### config.mk
export PLATFORM = asap7
export DESIGN_NAME = pipeline_ctrl
export DESIGN_NICKNAME = d
export VERILOG_FILES = /design/src/rtl/cpu_types_pkg.sv /design/src/rtl/load_use_detect.sv /design/src/rtl/pipeline_ctrl.sv
export SDC_FILE = /design/constraint.sdc
export NUM_CORES = 1
export LEC_CHECK = 0
export BUFFER_PORTS_ARGS = -buffer_cell BUFx2_ASAP7_75t_R
export CORE_MARGIN = 3
export CORE_UTILIZATION = 25
export CORNER = WC
export CTS_CLUSTER_DIAMETER = 5
export DETAILED_ROUTE_END_ITERATION = 10
export MAX_ROUTING_LAYER = M5
export PLACE_DENSITY = 0.55
export SLEW_MARGIN = 15
export SYNTH_ARGS = -nofsm -noshare
export SYNTH_HDL_FRONTEND = slang
export SYNTH_HIERARCHICAL = 1
export SYNTH_MINIMUM_KEEP_SIZE = 0
export SYNTH_SLANG_ARGS = --single-unit
export TNS_END_PERCENT = 50
### constraint.sdc
# times in ps, capacitances in fF
create_clock -name CLK -period 512 [get_ports CLK]
set_clock_uncertainty 20 [all_clocks]
set_input_delay 51.2 -clock CLK [delete_from_list [all_inputs] [get_ports CLK]]
set_output_delay 51.2 -clock CLK [all_outputs]
set_load 5 [all_outputs]
### src/rtl/cpu_types_pkg.sv
// Shared types for the pipeline control unit: FSM states and the bundled
// per-stage enable/flush control vector with its fixed patterns.
package cpu_types_pkg;

  typedef enum logic [1:0] {
    RUN   = 2'd0,
    DWAIT = 2'd1,
    HALT  = 2'd2
  } pctrl_state_t;

  typedef struct packed {
    logic pc_en;
    logic ifid_en;
    logic ifid_flush;
    logic idex_en;
    logic idex_flush;
    logic exmem_en;
    logic exmem_flush;
    logic memwb_en;
    logic memwb_flush;
  } pctrl_ctrl_t;

  localparam pctrl_ctrl_t CTRL_GO     = 9'b1_10_10_10_10;
  localparam pctrl_ctrl_t CTRL_FETCH  = 9'b0_11_10_10_10;
  localparam pctrl_ctrl_t CTRL_LU     = 9'b0_00_11_10_10;
  localparam pctrl_ctrl_t CTRL_REDIR  = 9'b1_11_11_10_10;
  // Only MEM/WB advances, taking a bubble so the last writeback is not repeated.
  localparam pctrl_ctrl_t CTRL_DSTALL = 9'b0_00_00_00_11;
  localparam pctrl_ctrl_t CTRL_RESET  = 9'b0_01_01_01_01;
  localparam pctrl_ctrl_t CTRL_FROZEN = 9'b0_00_00_00_00;

endpackage

### src/rtl/load_use_detect.sv
// Combinational load-use hazard check: the load in ID/EX writes a register
// that the instruction in IF/ID reads (rs or rt); $zero never conflicts.
module load_use_detect
  import cpu_types_pkg::*;
(
  input  logic [31:0] ifid_instr,
  input  logic        idex_dREN,
  input  logic [4:0]  idex_wsel,
  output logic        lu_hazard
);

  logic [4:0] rs;
  logic [4:0] rt;
  logic       unused_instr_bits;

  assign rs = ifid_instr[25:21];
  assign rt = ifid_instr[20:16];
  assign unused_instr_bits = ^{ifid_instr[31:26], ifid_instr[15:0]};

  assign lu_hazard = idex_dREN && (idex_wsel != 5'd0) &&
                     ((idex_wsel == rs) || (idex_wsel == rt));

endmodule

### src/rtl/pipeline_ctrl.sv
// Pipeline control: per-cycle stall/flush resolution for PC and the four
// pipeline registers, sticky halt, and a saturating stall-cycle counter.
module pipeline_ctrl
  import cpu_types_pkg::*;
#(
  parameter int CNT_W = 32
) (
  input  logic             CLK,
  input  logic             RST,
  input  logic             ihit,
  input  logic             dhit,
  input  logic [31:0]      ifid_instr,
  input  logic             idex_dREN,
  input  logic [4:0]       idex_wsel,
  input  logic             exmem_dREN,
  input  logic             exmem_dWEN,
  input  logic             ex_redirect,
  input  logic             memwb_halt,
  output logic             pc_EN,
  output logic             ifid_EN,
  output logic             ifid_flush,
  output logic             idex_EN,
  output logic             idex_flush,
  output logic             exmem_EN,
  output logic             exmem_flush,
  output logic             memwb_EN,
  output logic             memwb_flush,
  output logic             halted,
  output logic [CNT_W-1:0] stall_cnt
);

  pctrl_state_t     state_q, state_d;
  logic [CNT_W-1:0] cnt_q;
  pctrl_ctrl_t      ctrl, run_ctrl;
  logic             lu_hazard;
  logic             dmiss;

  load_use_detect u_lu (
    .ifid_instr (ifid_instr),
    .idex_dREN  (idex_dREN),
    .idex_wsel  (idex_wsel),
    .lu_hazard  (lu_hazard)
  );

  assign dmiss = (exmem_dREN | exmem_dWEN) & ~dhit;

  always_comb begin
    run_ctrl = CTRL_GO;
    if (ex_redirect)    run_ctrl = CTRL_REDIR;
    else if (lu_hazard) run_ctrl = CTRL_LU;
    else if (!ihit)     run_ctrl = CTRL_FETCH;
  end

  always_comb begin
    ctrl    = CTRL_GO;
    state_d = state_q;
    case (state_q)
      RUN: begin
        if (dmiss) begin
          ctrl    = CTRL_DSTALL;
          state_d = DWAIT;
        end else begin
          ctrl = run_ctrl;
        end
        if (memwb_halt) state_d = HALT;
      end
      DWAIT: begin
        // The request stays held in EX/MEM, so only dhit is needed to release.
        if (!dhit) begin
          ctrl = CTRL_DSTALL;
        end else begin
          ctrl    = run_ctrl;
          state_d = RUN;
        end
        if (memwb_halt) state_d = HALT;
      end
      HALT: ctrl = CTRL_FROZEN;
      default: begin
        ctrl    = CTRL_FROZEN;
        state_d = RUN;
      end
    endcase
    if (RST) ctrl = CTRL_RESET;
  end

  always_ff @(posedge CLK) begin
    if (RST) begin
      state_q <= RUN;
      cnt_q   <= '0;
    end else begin
      state_q <= state_d;
      if (!ctrl.pc_en && (state_q != HALT) && (cnt_q != '1))
        cnt_q <= cnt_q + CNT_W'(1);
    end
  end

  assign pc_EN       = ctrl.pc_en;
  assign ifid_EN     = ctrl.ifid_en;
  assign ifid_flush  = ctrl.ifid_flush;
  assign idex_EN     = ctrl.idex_en;
  assign idex_flush  = ctrl.idex_flush;
  assign exmem_EN    = ctrl.exmem_en;
  assign exmem_flush = ctrl.exmem_flush;
  assign memwb_EN    = ctrl.memwb_en;
  assign memwb_flush = ctrl.memwb_flush;
  assign halted      = (state_q == HALT);
  assign stall_cnt   = cnt_q;

endmodule
==> metrics.md <==
| Metric | Value |
|---|---|
| Final Max Tran Viols | 0 |
| Starting Density | 25.7% |
| Cell taking the most area after synthesis | DFFHQNx1 |
| Setup WS pre-CTS | -53.6 ps |
| Fin area | 39.2 µm² |
| IO Port Bufs | 65 |
| Ys flop type | DFFHQNx1 |
| Drt first-iter violations | 28 |
| Adder-cell share of the synthesized area | 0% |
| Total core area | 113 µm² |
| First-pass GRT wire length | 1190 µm |
| Mean post-synth cell area | 0.124 µm² |
| Site Rows | 39 |
| # fillers | 554 |
| Min-Delay Path Class | input pin to flop |
| Status | completed |
| GRT overflow | 0 |
| CTS max path bufs | 2 |
| Synth cell types | 30 |
| Tightest Pin Transition | 141 ps |
| Fraction of registers with async set/reset | 0% |
| Post-Syn Nets | 280 |
| Share of layout cells above drive strength 1 | 53.9% |
| Residual DRC count | 0 |
| Slew HR | 56.0% |
| Vias/cell | 5.51 |
| Sequential area share after synthesis | 34.1% |
| Flop2flop setup slack | 9 ps |
| Critical Path RT | 552 ps |
| Simple-gate share of the synthesized area | 27.6% |
| # H-tree levels | 2 |
| Power per cell area | 3400 nW/µm² |
| Worst Slack Setup Final | 9.50 ps |
| Post-synthesis xor/xnor area fraction | 9.04% |
| Die Footprint | 282 µm² |
| Die width | 16.8 µm |
| Synthesis Warnings | 33 |
| Cell leakage power | 533 nW |
| Peak supply drop | 1660 µV |
| Antenna-violating nets left | 0 |
| Mapped Cells | 234 |
| ANT cells | 0 |
| Max cap viols | 0 |
| Worst skew pair latency | 80 ps |
| Final Hold Viols | 0 |
| Setup Viol. Count Final | 0 |
| Clock Root Buffer | BUFx4 |
| Post-synthesis register bit count | 34 |
| Synth area leaders | DFFHQNx1, XNOR2x2, INVx1 |
| Netlist area before placement | 29.0 µm² |
| Total CTS buffers | 5 |
| Setup TNS | 0 ps |
| GRT Total Usage | 4.32% |
| Final min period | 503 ps |
| Placed inst area | 37.9 µm² |
| Setup crit end kind | flop |
| Largest family of logic cells by synthesized area | simple AND/OR/NAND/NOR gates |
| Via Count | 2282 |
| Vias in the first global route | 2253 |
| CTS tree | done |
| Compound-Gate Fraction of Synth Area | 18.2% |
| Crit path kind | flop to flop |
| Pre-antenna DRT Iters | 4 |
| Worst Path Max Fanout | 4 |
| Startpoint Class | flop |
| Clock sink count | 34 |
| DR WL/cell | 1.88 µm |
| Synth top cells by count | INVx1, DFFHQNx1, OR3x1, AND3x1 |
| Top-area cell type share of the netlist area | 34.1% |
| DRT Wirelength | 780 µm |
| Io pins | 88 |
| Period Utilization, post-route | 98.1% |
| RSZ-0062 raised after global routing | true |
| Tot Pwr | 133 µW |
| GP Congestion | 0.594 |
| Area grow syn2layout | 34.9% |
| Die height | 16.8 µm |
| Largest net degree at the start of global routing | 27 |
| Clk pin slew, worst setup/hold paths | 33 ps |
| HPWL Detailed | 667 µm |
| Crit path DAT | 543 ps |
| Top-count cell post-synth | INVx1 |
| Max Clk Rate | 1990 MHz |
| Final nets | 381 |
layout make-up:
cell class	instances	area (µm²)	share of cell area [%]
Clock buffer	6	0.627	1.60
Tap cell	78	2.27	5.81
Multi-Input combinational cell	144	16.3	41.5
Inverter	39	1.75	4.47
Clock inverter	2	0.146	0.372
Sequential cell	34	9.91	25.3
Timing Repair Buffer	111	8.21	21.0
per-stage QoR:
stage	utilization (%)	hold WS, ps	std cells
after floorplan	-	40.1	234
after global placement	33.5	65.3	401
after detailed placement	33.5	65.7	401
after CTS	34.4	16.1	411
after global routing	34.6	18.2	414
final	34.6	19.9	414
path summary, 6_finish.rpt:
check,from,cells past startpoint,endpoint
setup / recovery,stall_cnt[0],7,stall_cnt[17]
hold / removal,dhit,4,state_q[0]
setup reg to reg,stall_cnt[0],7,stall_cnt[17]
hold reg to reg,stall_cnt[31],1,stall_cnt[31]
where the power goes:
group / internal [mW] / switching [mW] / total, mW
sequential: 0.0634 / 0.000728 / 0.0642
combinational: 0.0137 / 0.0157 / 0.0298
clock: 0.0178 / 0.0213 / 0.0391
total: 0.0949 / 0.0377 / 0.133
worst max-delay path: stages, from the launching register on:
cell and delay (ps):
DFFHQNx1 83, OR5x2 91, BUFx2 43, OR2x6 42, OR4x1 73, NOR2x1 33, AND4x1 55, OA211x2 41
state kept, by name, summed over array words and instances (netlist names):
signal,cells
stall_cnt,32
state_q,2
layer usage:
| metal | wire length [µm] | GRT usage, % | vias to the layer above | part of all wire [%] |
|---|---|---|---|---|
| M5 | 17 | 0.659 | 0 | 2.2 |
| M1 | - | - | 982 | - |
| M4 | 163 | 3.86 | 23 | 21 |
| M7 | 0 | - | - | 0 |
| M2 | 280 | 6.11 | 1152 | 36 |
| M3 | 319 | 5.84 | 125 | 41 |
| M6 | 0 | - | 0 | 0 |
cells in the final DEF (no fill, tap or decap), types with 2 or more instances in the layout:
master    count
BUFx2       107
INVx1        38
DFFHQNx1     34
AND3x1       14
OR3x1        14
XNOR2x2      12
OR4x2        10
AO21x1        9
OAI21x1       9
OA211x2       9
OR2x2         8
NAND2x1       7
AND2x2        7
OA21x2        6
AOI21x1       5
AOI211x1      5
BUFx4         5
NOR2x1        4
OR4x1         4
XNOR2x1       4
BUFx3         3
OR3x2         2
AND4x1        2
OR5x1         2
INVx3         2
AND5x1        2
cell families (layout without fill, tap and decap cells):
logic type / after synthesis / after routing
XOR/XNOR: 16 / 16
AND/OR/NAND/NOR: 83 / 83
AO/OA/AOI/OAI: 45 / 45
buffers and inverters: 56 / 158
flip-flops: 34 / 34
what timing repair did:
item,4_1_cts,5_1_grt
pin swaps,0,7
cloned,0,0
endpoints found under the hold margin,1,0
setup buffers,0,3
hold buffers,2,0
setup endpoints to repair,6,9
resized for setup,1,2
Power figures use the tool's default switching activity.
